### config.mk
export PLATFORM = ihp-sg13g2
export DESIGN_NAME = dna_access_ctrl
export DESIGN_NICKNAME = d
export VERILOG_FILES = /design/src/rtl/dna_access_ctrl.sv
export SDC_FILE = /design/constraint.sdc
export NUM_CORES = 1
export LEC_CHECK = 0
export ABC_AREA = 1
export BUFFER_PORTS_ARGS = -buffer_cell sg13g2_buf_2
export CORE_AREA = 20 20 178 181
export CTS_BUF_LIST = sg13g2_buf_4
export CTS_CLUSTER_SIZE = 5
export DETAILED_ROUTE_END_ITERATION = 10
export DIE_AREA = 0 0 198 201
export PLACE_DENSITY = 0.71
export SKIP_LAST_GASP = 1
export SLEW_MARGIN = 20
export SYNTH_ARGS = -nofsm -noshare
export SYNTH_HDL_FRONTEND = slang
export SYNTH_SLANG_ARGS = --single-unit
### constraint.sdc
create_clock -name sys_clk -period 1.4 [get_ports sys_clk]
set_clock_uncertainty 0.1 [all_clocks]
set_input_delay 0.35 -clock sys_clk [delete_from_list [all_inputs] [get_ports sys_clk]]
set_output_delay 0.35 -clock sys_clk [all_outputs]
set_load 0.03 [all_outputs]
### src/rtl/dna_access_ctrl.sv
// dna_access_ctrl: DNA_PORT start-up sequencer, 57-bit DNA cache
// and round-robin server for internal requesters.
module dna_access_ctrl #(
    parameter int NUM_REQ   = 4,
    parameter int START_DLY = 20
) (
    input  logic               sys_clk,
    input  logic               sys_rst,
    input  logic               dna_rdy,
    input  logic               dna_dout,
    output logic               dna_read,
    output logic               dna_shift,
    input  logic               reread,
    input  logic [NUM_REQ-1:0] req,
    output logic [NUM_REQ-1:0] gnt,
    output logic               rsp_valid,
    output logic [2:0]         rsp_id,
    output logic [56:0]        rsp_data,
    output logic [56:0]        dna_data,
    output logic               dna_valid,
    output logic               busy
);

    localparam int WCW = (START_DLY > 1) ? $clog2(START_DLY) : 1;

    typedef enum logic [2:0] {
        S_IDLE,
        S_WAIT,
        S_LOAD,
        S_GAP,
        S_SHIFT,
        S_SERVE
    } state_t;

    state_t             r_state;
    state_t             w_next;
    logic [WCW-1:0]     r_wcnt;
    logic [5:0]         r_bcnt;
    logic [56:0]        r_dna;
    logic               r_valid;
    logic               r_read;
    logic               r_shift;
    logic               r_busy;
    logic [2:0]         r_ptr;
    logic [NUM_REQ-1:0] r_gnt;
    logic               r_rsp_vld;
    logic [2:0]         r_rsp_id;
    logic [56:0]        r_rsp_data;

    logic               w_hit;
    logic [2:0]         w_idx;
    logic [3:0]         w_sum;
    logic [2:0]         w_ptr_nxt;
    logic               w_grant;
    logic               w_next_busy;

    // Next-state decode for the start-up / reread sequencer
    always_comb begin
        w_next = r_state;
        unique case (r_state)
            S_IDLE:  if (dna_rdy) w_next = S_WAIT;
            S_WAIT:  if (dna_rdy && r_wcnt == WCW'(START_DLY - 1))
                         w_next = S_LOAD;
            S_LOAD:  w_next = S_GAP;
            S_GAP:   w_next = S_SHIFT;
            S_SHIFT: if (r_bcnt == 6'd56) w_next = S_SERVE;
            S_SERVE: if (reread) w_next = S_LOAD;
            default: w_next = S_IDLE;
        endcase
    end

    assign w_next_busy = (w_next == S_WAIT) || (w_next == S_LOAD) ||
                         (w_next == S_GAP)  || (w_next == S_SHIFT);

    // State, counters, DNA capture and primitive pin registers
    always_ff @(posedge sys_clk) begin
        if (sys_rst) begin
            r_state <= S_IDLE;
            r_wcnt  <= '0;
            r_bcnt  <= '0;
            r_dna   <= '0;
            r_valid <= 1'b0;
            r_read  <= 1'b0;
            r_shift <= 1'b0;
            r_busy  <= 1'b0;
        end else begin
            r_state <= w_next;
            if (r_state == S_IDLE)
                r_wcnt <= '0;
            else if (r_state == S_WAIT && dna_rdy)
                r_wcnt <= r_wcnt + 1'b1;
            if (r_state == S_GAP)
                r_bcnt <= '0;
            else if (r_state == S_SHIFT)
                r_bcnt <= r_bcnt + 6'd1;
            if (r_state == S_SHIFT)
                r_dna <= {r_dna[55:0], dna_dout};
            if (w_next == S_LOAD)
                r_valid <= 1'b0;
            else if (r_state == S_SHIFT && w_next == S_SERVE)
                r_valid <= 1'b1;
            r_read  <= (w_next == S_LOAD);
            r_shift <= (w_next == S_SHIFT);
            r_busy  <= w_next_busy;
        end
    end

    // Round-robin search starting at the slot after the last grant
    always_comb begin
        w_hit = 1'b0;
        w_idx = 3'd0;
        w_sum = 4'd0;
        for (int k = 0; k < NUM_REQ; k++) begin
            w_sum = {1'b0, r_ptr} + 4'(k);
            if (w_sum >= 4'(NUM_REQ))
                w_sum = w_sum - 4'(NUM_REQ);
            if (!w_hit && |(req & (NUM_REQ'(1) << w_sum))) begin
                w_hit = 1'b1;
                w_idx = w_sum[2:0];
            end
        end
    end

    assign w_ptr_nxt = (w_idx == 3'(NUM_REQ - 1)) ? 3'd0 : w_idx + 3'd1;
    assign w_grant   = (r_state == S_SERVE) && w_hit;

    // Grant and response registers, all updated on the same edge
    always_ff @(posedge sys_clk) begin
        if (sys_rst) begin
            r_ptr      <= '0;
            r_gnt      <= '0;
            r_rsp_vld  <= 1'b0;
            r_rsp_id   <= '0;
            r_rsp_data <= '0;
        end else begin
            r_rsp_vld <= w_grant;
            if (w_grant) begin
                r_gnt      <= NUM_REQ'(1) << w_idx;
                r_rsp_id   <= w_idx;
                r_rsp_data <= r_dna;
                r_ptr      <= w_ptr_nxt;
            end else begin
                r_gnt <= '0;
            end
        end
    end

    assign dna_read  = r_read;
    assign dna_shift = r_shift;
    assign busy      = r_busy;
    assign dna_valid = r_valid;
    assign dna_data  = r_dna;
    assign gnt       = r_gnt;
    assign rsp_valid = r_rsp_vld;
    assign rsp_id    = r_rsp_id;
    assign rsp_data  = r_rsp_data;

endmodule
-- After elaboration in Yosys (flattened, before gate mapping)
Cells that the tools add are included.
- output and inout bits: 126
- logic and storage cells: 90
- register bits: 143
- equal/unequal tests: 13
- $lt $le $gt $ge: 4
- bitwise gates (word level): 5
- add/sub/neg operators: 10
- shift operators: 5
- multiplexer cells: 18
- reductions and logical operators: 22
- operator list (kind ; count):
    $mux 3 ; 9
    $pmux 3 s6 ; 1
    $and 4x4->4 ; 4
    $mux 4 ; 4
    $reduce_or 4->1 ; 4
    $shl 1x4->4 const A ; 4
    $eq 3x2->1 const B ; 5
    $eq 3x3->1 const B ; 4
    $ge 4x3->1 const B ; 3
    $sub 4x3->4 const B ; 3
    $add 3x2->4 const B ; 2
    $reduce_or 2->1 ; 4
    $logic_and 1x1->1 ; 7
    $add 6x1->6 const B ; 1
    $eq 3x1->1 const B ; 2
    $eq 6x6->1 const B ; 1
    $add 5x1->5 const B ; 1
    $eq 5x5->1 const B ; 1
    $add 3x1->4 const B ; 1
    $mux 1 ; 4
    $shl 1x3->4 const A ; 1
    $sub 3x3->4 const B ; 1
    $add 3x1->3 const B ; 1
    $ge 3x3->1 const B ; 1
    4 further kinds ; 8

-- Depth between registers and ports, before layout
Gate-level depths: netlist of run 1.
- depth after elaboration: 18
- gate-level depth with buffers: 15
- mapped depth without buffers: 14

-- Worst setup path after synthesis of run 1
OpenSTA, ideal clock, no wires.
- path kind: input to register
- start point: in req[3]
- end point: reg r_rsp_data[16] (netlist: rsp_data[16])
- library setup time: 0.124 ns
- data required time: 1.176 ns
- path slack: 0.055 ns
- data arrival time: 1.122 ns
- stages: 10
- cell sequence: nand3_1 > nand2_2 > nor3_2 > nand3_1 > nor2_1 > nor2b_1 > buf_4 > buf_8 > buf_4 > a21oi_1
- cells in the longest elaborated chain, start to end: 13
- elaborated cells between the ends (all ways): 19
- those cells by class: 4 x mux; 4 x bitwise; 11 x reduce/logical
- RTL lines (what ; line ; source):
    start, declared ; 14 ; input logic [NUM_REQ-1:0] req,
    $and 4x4->4 ; 117 ; if (!w_hit && |(req & (NUM_REQ'(1) << w_sum))) begin
    $reduce_or 4->1 ; 117 ;
    $mux 1 ; 117 ;
    $logic_not 1->1 ; 117 ;
    $logic_and 1x1->1 ; 117 ;
    $mux 1 ; 117 ;
    $logic_not 1->1 ; 117 ;
    $logic_and 1x1->1 ; 117 ;
    $mux 1 ; 117 ;
    $logic_not 1->1 ; 117 ;
    $logic_and 1x1->1 ; 117 ;
    $mux 1 (*) ; 117 ;
    $logic_and 1x1->1 (*) ; 125 ; assign w_grant = (r_state == S_SERVE) && w_hit;
    end signal, assigned ; 140 ; r_rsp_data <= r_dna;
    end, declared ; 48 ; logic [56:0] r_rsp_data;
Mark *: on every way between the ends. The rest lies on a longest branch, timed or not.
A chain may end at the register's enable or synchronous reset.

-- Worst setup path after layout of run 1
- start point: reg r_ptr[0]
- end point: reg r_rsp_data[17] (netlist: rsp_data[17])
- cells in the longest elaborated chain, start to end: 16
- elaborated cells between the ends (all ways): 38
- those cells by class: 7 x add/sub; 4 x order compare; 4 x shift; 8 x mux; 4 x bitwise; 11 x reduce/logical
- RTL lines (what ; line ; source):
    start, declared ; 44 ; logic [2:0] r_ptr;
    start signal, assigned ; 141 ; r_ptr <= w_ptr_nxt;
    parallel branches: the longest is 14 deep, another holds $add 3x1->4 ; n/a ;
    $mux 1 (*) ; 117 ;
    $logic_and 1x1->1 (*) ; 125 ;
Every way passes the cells marked *.

==> results of run 1 <==
final cells by class:
| class | count | area [µm²] |
|---|---|---|
| Fill cell | 1257 | 9070 |
| Sequential cell | 141 | 6910 |
| Multi-Input combinational cell | 365 | 3340 |
| Timing Repair Buffer | 253 | 2810 |
| Tie cell | 142 | 1030 |
| Clock buffer | 49 | 711 |
| Inverter | 83 | 461 |
| Clock inverter | 13 | 70.8 |
per-layer routing:
metal / global-route usage (%) / vias to the layer above / wire length (µm)
Metal5: 0 / - / 74
Metal4: 0 / 4 / 258
Metal3: 11.5 / 52 / 9270
Metal2: 19.6 / 2247 / 12700
Metal1: - / 2898 / -
what timing repair did:
action | CTS | global route
hold endpoints to repair | 0 | 0
setup endpoints to repair | 65 | 115
resized for setup | 27 | 41
setup buffers | 10 | 9
pin swaps | 10 | 16
power breakdown:
group,internal [µW],total (µW),switching [µW]
Sequential,5450,5450,1.78
Clock,1300,2350,1050
Combinational,60.8,197,136
registers in the layout, summed over array words and instances, names as in the netlist, 2 cells and up:
name,count
dna_data,57
rsp_data,57
r_bcnt,6
r_wcnt,5
gnt,4
r_state,3
r_ptr,2
rsp_id,2
how the worst max path moves through the flow:
stage	slack (ps)	endpoint	startpoint
floorplan	50	rsp_data[16]	req[3]
global placement	-190	rsp_data[43]	req[0]
detailed placement	-210	rsp_data[42]	req[0]
CTS	-30	rsp_data[42]	r_ptr[1]
global route	-120	rsp_data[30]	r_ptr[1]
finish	-30	rsp_data[17]	r_ptr[0]
cells in the mapped netlist, types with 2 or more instances:
| master | number | area share, % |
|---|---|---|
| o21ai_1 | 123 | 10 |
| buf_1 | 27 | 1.8 |
| nor3_1 | 19 | 1.6 |
| nor2b_2 | 2 | 0.23 |
| and2_1 | 3 | 0.25 |
| nor2b_1 | 10 | 0.82 |
| buf_2 | 2 | 0.16 |
| nor2_2 | 2 | 0.20 |
| nand2_2 | 3 | 0.30 |
| a21oi_1 | 118 | 9.7 |
| buf_8 | 3 | 0.64 |
| dfrbpq_1 | 141 | 63 |
| buf_4 | 11 | 1.4 |
| nor2_1 | 40 | 2.6 |
| nand2_1 | 29 | 1.9 |
| nand3_1 | 10 | 0.82 |
| inv_1 | 81 | 4.0 |
cell families after synthesis:
logic type      after synthesis
buf+inv                     126
compound gates              241
xor+xnor                      2
flops                       141
simple gates                122
other cells                   2
stage by stage:
step                      cell area [µm²]  setup TNS [ps]  instances
after floorplan                     12100               0        774
after CTS                           15000            -495       1038
after global routing                15300           -4650       1046
after global placement              13900           -8990        967
after detailed placement            13900           -9260        967
final                               15300            -185       1046
critical path, stage by stage (launching register included):
cell and delay, ps:
dfrbpq_2 230, buf_8 100, nor2_2 40, nand2_2 40, nand2_2 50, nor2_2 60
nand3_1 130, nor2_2 80, nor2b_2 60, buf_8 110, buf_16 80, buf_16 70
o21ai_1 110, a21oi_2 50
==> summary.md, run 1 <==
| Metric | Value |
|---|---|
| Status | `finished with violations` |
| Failing checks | `max-fanout violations, negative setup slack` |
| Starting Density | `45.3%` |
| Largest family of logic cells by synthesized area | `compound AO/OA/AOI/OAI gates` |
| Worst reg2reg path depth | `13` |
| Critical-path maximum fanout | `8` |
| H-tree Lvls | `5` |
| Vias after detailed routing | `5201` |
| Yosys reg bits | `141` |
| Slew @ Worst Pin | `182 ps` |
| Tmin final | `1430 ps` |
| Clock buffer depth | `3` |
| Final Net Count | `1044` |
| Global-route wire length before repair | `34400 µm` |
| DRC violation count after routing | `0` |
| Post-DRT Antenna Nets | `0` |
| Top_reg_cell synth | `dfrbpq_1` |
| Largest net degree at the start of global routing | `17` |
| Worst hold start | `sys_rst` |
| Hold buffers post-CTS | `0` |
| Total power | `8000 µW` |
| Antenna fix cells | `0` |
| Setup ws final | `-27.5 ps` |
| Io pins | `135` |
| Max_slew headroom | `92.7%` |
| Leak | `0.663 µW` |
| Grt ovf | `0` |
| Mux contribution to synthesized area | `0%` |
| Synth unique cells | `27` |
| Gate Count Post-Synth | `634` |
| Pre-CTS setup slack | `-211 ps` |
| Drt total wl | `22300 µm` |
| Compound-Gate Fraction of Synth Area | `19.8%` |
| Routed vias/inst | `just under 5` |
| Overall routing resource usage | `7.52%` |
| Mapped Avg Cell Area | `~17 µm²` |
| DR pass1 iterations | `4` |
| Register area share after synthesis | `between 60% and 70%` |
| Clock slew at reported path FFs | `40 ps` |
| Clock sinks | `141` |
| MaxCap Viol Count | `0` |
| WHS Endpoint | `dna_read` |
| Area delta synth->final | `38.8%` |
| Die Ht | `201 µm` |
| Initial antenna violation count | `0` |
| Die footprint | `0.0398 mm²` |
| RSZ-0062 raised after global routing | `true` |
| Worst-Skew Late Latency | `400 ps` |
| Final hold vios | `0` |
| R2r setup slk | `-30 ps` |
| Finished Core Util | `62.8%` |
| Port Buffers | `133` |
| Worst EP required | `1570 ps` |
| Core area | `0.0244 mm²` |
| Critical path type | `flop to flop` |
| WHS | `54.1 ps` |
| Synth Cell Area | `between 0.01 and 0.015 mm²` |
| Post-DP HPWL | `17000 µm` |
| CTS Root Cell | `buf_4` |
| Total CTS buffers | `49` |
| Worst hold-check path type | `input pin to flop` |
| Vias in the first global route | `5340` |
| Most common cell after layout, fill and taps aside | `buf_2` |
| Xor and xnor area share after synthesis | `less than 1%` |
| WL/cell | `21.3 µm` |
| Hold path cells | `2` |
| Final setup fails | `17` |
| Fmax | `701 MHz` |
| Power Dens Cells | `521 mW/mm²` |
| RR Endpoint | `rsp_data[17]` |
| CP endpoint kind | `flop` |
| Initial drt markers | `187` |
| Crit path launch type | `flop` |
| Most frequent cells in the layout | `buf_2, tiehi, dfrbpq_1` |
| Simple-gate share of the synthesized area | `9.13%` |
| Max-fanout violation count | `1` |
| Standard-cell rows | `41` |
| Worst vdd ir | `8.31 mV` |
| Layout cell share with drive strength beyond 1 | `26.0%` |
| Crit path arrival time | `1600 ps` |
| Clock tree from TritonCTS | `built` |
| RR Startpoint | `r_ptr[0]` |
| Slew Viols, Final | `0` |
| # Taps | `0` |
| Synth Warn # | `1` |
| Routability cong. | `around 0.53` |
| Die Wd | `198 µm` |
| Fin crit share | `102%` |
Note: power is estimated with default switching activity, not from simulation.
==> run 2: changes to the inputs <==
CTS_BUF_LIST = not set   (was sg13g2_buf_4)
GPL_TIMING_DRIVEN = 0   (was not set)
==> run 2 against run 1 <==
Against the previous run: the flow still finishes with violations (max-fanout violations, negative setup slack); flip-flop and latch count unchanged; setup slack worse by 130 ps; via count rose by 3.8%; die area did not move; sequential power barely moved; hold slack better by 44 ps; combinational power shrank 3%; global-route usage grew 1.1 points; non-clock buffer count down 8; utilization grew 3.8 points; cell count fell by 0.76%; critical path type unchanged; largest cell class unchanged.
==> summary.md, run 2 (synthesis results as in run 1) <==
| Metric | Value |
|---|---|
| Standard-cell rows | `41` |
| Post-Layout Cell Count | `approximately 1000` |
| Clock sinks | `141` |
| Clock tree from TritonCTS | `built` |
| Worst reg2reg path depth | `14` |
| Total power | `10600 µW` |
| RSZ-0062 raised after global routing | `true` |
| Most common cell after layout, fill and taps aside | `buf_2` |
| DR pass1 iterations | `4` |
| Port Buffers | `132` |
| Layout cell share with drive strength beyond 1 | `between 20% and 30%` |
| Critical path's top delay family | `buffers and inverters` |
| CTS Root Cell | `buf_8` |
| Crit-path max cell delay | `190 ps` |
| CP endpoint kind | `flop` |
| Setup ws final | `-153 ps` |
| Power Dens Cells | `649 mW/mm²` |
| Initial antenna violation count | `0` |
| Failing checks | `max-fanout violations, negative setup slack` |
| Multi-input logic area | `0.00349 mm²` |
| Area delta synth->final | `47.2%` |
| Critical-path maximum fanout | `8` |
| Post-DRT Antenna Nets | `0` |
| Critical path type | `flop to flop` |
| Crit path launch type | `flop` |
| Crit path buf inv count | `7` |
| Die Ht | `201 µm` |
| Total CTS buffers | `49` |
| Post-route cell area | `0.0163 mm²` |
| # Taps | `0` |
| Core area | `about 0.024 mm²` |
| Fill cells | `roughly 1200` |
| CP dominant cell by count | `buf_16` |
| Final setup fails | `64` |
| Worst-Skew Late Latency | `370 ps` |
| Initial drt markers | `~260` |
| Die footprint | `0.0398 mm²` |
| Overall routing resource usage | `8.67%` |
| Io pins | `around 140` |
| Largest net degree at the start of global routing | `17` |
| Vias in the first global route | `about 5600` |
| Drt total wl | `about 26000 µm` |
| Max_slew headroom | `between 90% and 100%` |
| Routability cong. | `0.526` |
| Vias after detailed routing | `5399` |
| Post-DP Area | `approximately 0.014 mm²` |
| Worst vdd ir | `10.6 mV` |
| WL/cell | `between 20 and 25 µm` |
| Max-fanout violation count | `1` |
| Routed vias/inst | `5.20` |
| Clock slew at reported path FFs | `30 ps` |
| Seq. cell area | `approximately 0.007 mm²` |
| Global-route wire length before repair | `38400 µm` |
| Slew @ Worst Pin | `245 ps` |
| Post-placement cell count | `947` |
| Status | `finished with violations` |
| Tmin final | `~1600 ps` |
| Antenna fix cells | `0` |
| Most frequent cells in the layout | `buf_2, tiehi, dfrbpq_1` |
| Hold path cells | `3` |
| CP Cell Sequence | `buf_8 -> buf_16 -> nand3_1 -> nand2_2 -> nor3_2 -> nand3_1 -> nor2_1 -> nor2b_2 -> buf_16 -> buf_16 -> buf_16 -> buf_8 -> buf_16 -> a21oi_2` |
| Fmax | `644 MHz` |
| Slew Viols, Final | `0` |
| Fin crit share | `111%` |
| Grt ovf | `0` |
| H-tree Lvls | `5` |
| MaxCap Viol Count | `0` |
| Final hold vios | `0` |
| DRC violation count after routing | `0` |
| Worst path depth | `14` |
| Crit path arrival time | `~1700 ps` |
| Die Wd | `198 µm` |
| Clock buffer depth | `3` |
| Starting Density | `between 40 and 50%` |
| Worst hold-check path type | `input pin to flop` |
| Final Net Count | `1036` |
| Worst EP required | `around 1500 ps` |
| Post-DP HPWL | `19000 µm` |
| CP max stage cell | `dfrbpq_2` |
| Leak | `0.642 µW` |
| Hold buffers post-CTS | `0` |
[run 2: cell types whose count changed in the layout (fill, tap and decap cells not counted), sizes merged]
cell,change
buf,-8
[run 2: final cells by class]
class | count | area share (%)
repair buffers | 204 | 13.9
plain buffers | 41 | 3.28
clock inverters | 13 | 0.435
multi-input cells | 365 | 21.5
inverters | 83 | 2.86
tie cells | 142 | 6.34
clock buffers | 49 | 9.25
flip-flops and latches | 141 | 42.5
[run 2: layer usage]
metal   wire length [µm]  track usage (%)  vias to the layer above
Metal2             14300             22.6                     2405
Metal1                 -                -                     2875
Metal3             10800             13.1                      119
Metal5                 0                0                        -
Metal4               676           0.0910                        0
[run 2: what timing repair did]
action	CTS	global route
resized for setup	100	47
endpoints found under the setup margin	124	114
setup buffers	26	11
pin swaps	27	21
[run 2: worst register-to-register path, stage by stage, from the launching register on]
cell      delay [ps]
dfrbpq_2         190
buf_8             80
buf_16            70
nand3_1           40
nand2_2           60
nor3_2           100
nand3_1          120
nor2_1            90
nor2b_2           80
buf_16            90
buf_16            80
buf_16            80
buf_8             80
buf_16            80
a21oi_2           70
[run 2: final timing paths]
path / start / endpoint / slack (ps)
max: r_ptr[1] / rsp_data[24] / -150
min: dna_dout / dna_data[0] / 100
max reg2reg: r_ptr[1] / rsp_data[24] / -150
min reg2reg: r_bcnt[3] / r_bcnt[3] / 210
[run 2: report_power, final]
part | total (µW) | internal [µW] | switching, µW
combinational | 191 | 48.0 | 143
clock | 4900 | 3410 | 1490
sequential | 5470 | 5460 | 1.69
total | 10600 | 8920 | 1630
[run 2: metrics by stage]
stage	setup TNS (ps)	setup slack [ps]	util (%)	hold slack (ps)
2_1_floorplan	0	54.5	-	185
5_1_grt	-13000	-261	66.7	69.0
3_5_place_dp	-65130	-1010	55.6	191
6_report	-6910	-153	66.7	98.0
3_3_place_gp	-15710	-197	54.4	193
4_1_cts	-7910	-183	65.5	77.2
==> run 3: changes to the inputs <==
CORE_AREA = 18 18 176 179   (was 20 20 178 181)
DIE_AREA = 0 0 194 197   (was 0 0 198 201)
==> run 3 against run 2 <==
Against the previous run: the run still ends with max-fanout violations, negative setup slack unresolved; register-to-register slack lost 40 ps; via count grew 0.83%; flip-flop and latch count is the same; clock-buffer cell count is the same; setup slack lost 35 ps; sequential share of layout area shrank 0.27 points; combinational power is essentially flat; utilization shrank 1.2 points; hold slack gained 3.0 ps; fmax shrank 2.2%; critical path type unchanged.
==> summary.md, run 3 (synthesis results as in run 1) <==
| Metric | Value |
|---|---|
| Grt peak-use layer | `Metal2` |
| RSZ-0062 raised after global routing | `true` |
| Critical path type | `flop to flop` |
| Seq. cell area | `0.00691 mm²` |
| Multi-input logic area | `0.00349 mm²` |
| GRT Metal4 Usage | `0.296%` |
| P_sw | `1610 µW` |
| Crit path launch type | `flop` |
| Largest net degree at the start of global routing | `17` |
| Clock slew at reported path FFs | `approximately 30 ps` |
| Overall routing resource usage | `8.83%` |
| Die Wd | `between 150 and 200 µm` |
| Critical path origin | `r_ptr[0]` |
| Layout cell share with drive strength beyond 1 | `29.5%` |
| RR Startpoint | `r_ptr[0]` |
| Port Buffers | `132` |
| Clock share of power | `a little under half` |
| Drt total wl | `roughly 26000 µm` |
| Global-route wire length before repair | `37800 µm` |
| Sw Share | `15.3%` |
| Most common cell after layout, fill and taps aside | `buf_2` |
| Io pins | `between 100 and 150` |
| Crit path arrival time | `1720 ps` |
| Fin crit share | `113%` |
| Final hold vios | `0` |
| Post-DRT Antenna Nets | `0` |
| Antenna fix cells | `0` |
| Tmin final | `1590 ps` |
| CP Cell Sequence | `buf_8 -> buf_16 -> nor2_2 -> nand2_2 -> nand2_2 -> nor2_2 -> nand3_1 -> nor2_2 -> nor2b_2 -> buf_16 -> buf_16 -> buf_1 -> buf_4 -> buf_16 -> a21oi_2` |
| Fill cells | `1255` |
| Worst hold-check path type | `input pin to flop` |
| Worst-Skew Late Latency | `between 300 and 400 ps` |
| Clock sinks | `about 140` |
| CP max stage cell | `dfrbpq_2` |
| Slew @ Worst Pin | `234 ps` |
| CP endpoint kind | `flop` |
| Standard-cell rows | `42` |
| Seq pwr share | `51.9%` |
| Starting Density | `between 40% and 50%` |
| Final Net Count | `1034` |
| Clock tree from TritonCTS | `built` |
| Total CTS buffers | `49` |
| Post-placement cell count | `between 900 and 1000` |
| Gate power share | `1.8%` |
| Worst hold start | `dna_dout` |
| WL/cell | `25.1 µm` |
| Max-fanout violation count | `1` |
| Post-route cell area | `0.0164 mm²` |
| Worst EP required | `1540 ps` |
| Setup ws final | `-188 ps` |
| MaxCap Viol Count | `0` |
| Die Ht | `197 µm` |
| Area delta synth->final | `48.1%` |
| # Taps | `0` |
| Worst reg2reg path depth | `15` |
| Slew Viols, Final | `0` |
| DR pass1 iterations | `4` |
| Capture point of the worst path | `rsp_data[41]` |
| Initial drt markers | `294` |
| Max_slew headroom | `90.7%` |
| Most frequent cells in the layout | `buf_2, tiehi, dfrbpq_1` |
| CTS Root Cell | `buf_8` |
| Final setup fails | `65` |
| H-tree Lvls | `5` |
| Finished Core Util | `65.5%` |
| Post-DP HPWL | `18700 µm` |
| Post-DP Area | `0.0136 mm²` |
| Failing checks | `max-fanout violations, negative setup slack` |
| Worst vdd ir | `12.0 mV` |
| Fmax | `630 MHz` |
| Core area | `0.0250 mm²` |
| RR Endpoint | `rsp_data[41]` |
| Critical-path maximum fanout | `8` |
| Initial antenna violation count | `0` |
| Power Dens Cells | `644 mW/mm²` |
| Metal3 Track Usage GR | `13.6%` |
| CP dominant cell by count | `buf_16` |
| Leak | `0.669 µW` |
| Vias after detailed routing | `5444` |
| Hold buffers post-CTS | `0` |
| Post-Layout Cell Count | `1036` |
| WHS | `101 ps` |
| Grt ovf | `0` |
| Pre-CTS setup slack | `-1010 ps` |
| Die footprint | `roughly 0.038 mm²` |
| DRC violation count after routing | `0` |
| Crit-path max cell delay | `~210 ps` |
| Vias in the first global route | `5480` |
| Status | `finished with violations` |
| Power Internal | `8920 µW` |
| Routed vias/inst | `5.25` |
| Routability cong. | `0.512` |
| Metal2 usage | `22.2%` |
| R2r setup slk | `-190 ps` |
| Clock buffer depth | `3` |
==> run 3: worst min-delay path by stage <==
stage | endpoint | depth (start not counted)
final | dna_data[0] | 3
after global routing | dna_data[0] | 3
after CTS | dna_data[0] | 3
after detailed placement | rsp_id[1] | 2
after global placement | r_bcnt[3] | 2
after floorplan | r_bcnt[3] | 2
==> run 3: power groups by stage <==
stage | Clock [µW] | Sequential [µW] | Combinational [µW]
floorplan | 0 | 5510 | 116
global placement | 0 | 5510 | 155
detailed placement | 0 | 5510 | 166
CTS | 4930 | 5460 | 173
global route | 5140 | 5460 | 217
finish | 4880 | 5470 | 192
==> run 3: timing repair <==
| action | in CTS | in global routing |
|---|---|---|
| endpoints found under the setup margin | 124 | 107 |
| gates resized for setup | 100 | 57 |
| setup buffers | 18 | 14 |
| hold endpoints to repair | 0 | 0 |
| pin swaps | 32 | 19 |
==> run 3: area by class of cell <==
cell class | instances | share of cell area, %
Sequential cell | 141 | 42.2
Multi-Input combinational cell | 365 | 21.3
Timing Repair Buffer | 201 | 14.0
Clock buffer | 49 | 9.19
Tie cell | 142 | 6.30
Buffer | 42 | 3.68
Inverter | 83 | 2.83
Clock inverter | 13 | 0.432
==> run 3: layer usage <==
layer | up-vias | wire, µm
Metal5 | - | 2
Metal1 | 2880 | -
Metal4 | 2 | 879
Metal3 | 130 | 10600
Metal2 | 2432 | 14500
==> run 3: critical path, delay by kind of cell, from the launching register on <==
kind,cells,cell delay (ps)
flops,1,210
buf+inv,7,580
compound gates,1,70
simple gates,7,490
==> run 3: through the flow <==
stage	setup TNS [ps]	power, µW
after global placement	-18960	5660
after CTS	-4940	10600
final	-8790	10500
after detailed placement	-64920	5670
after floorplan	0	5630
after global routing	-13770	10800
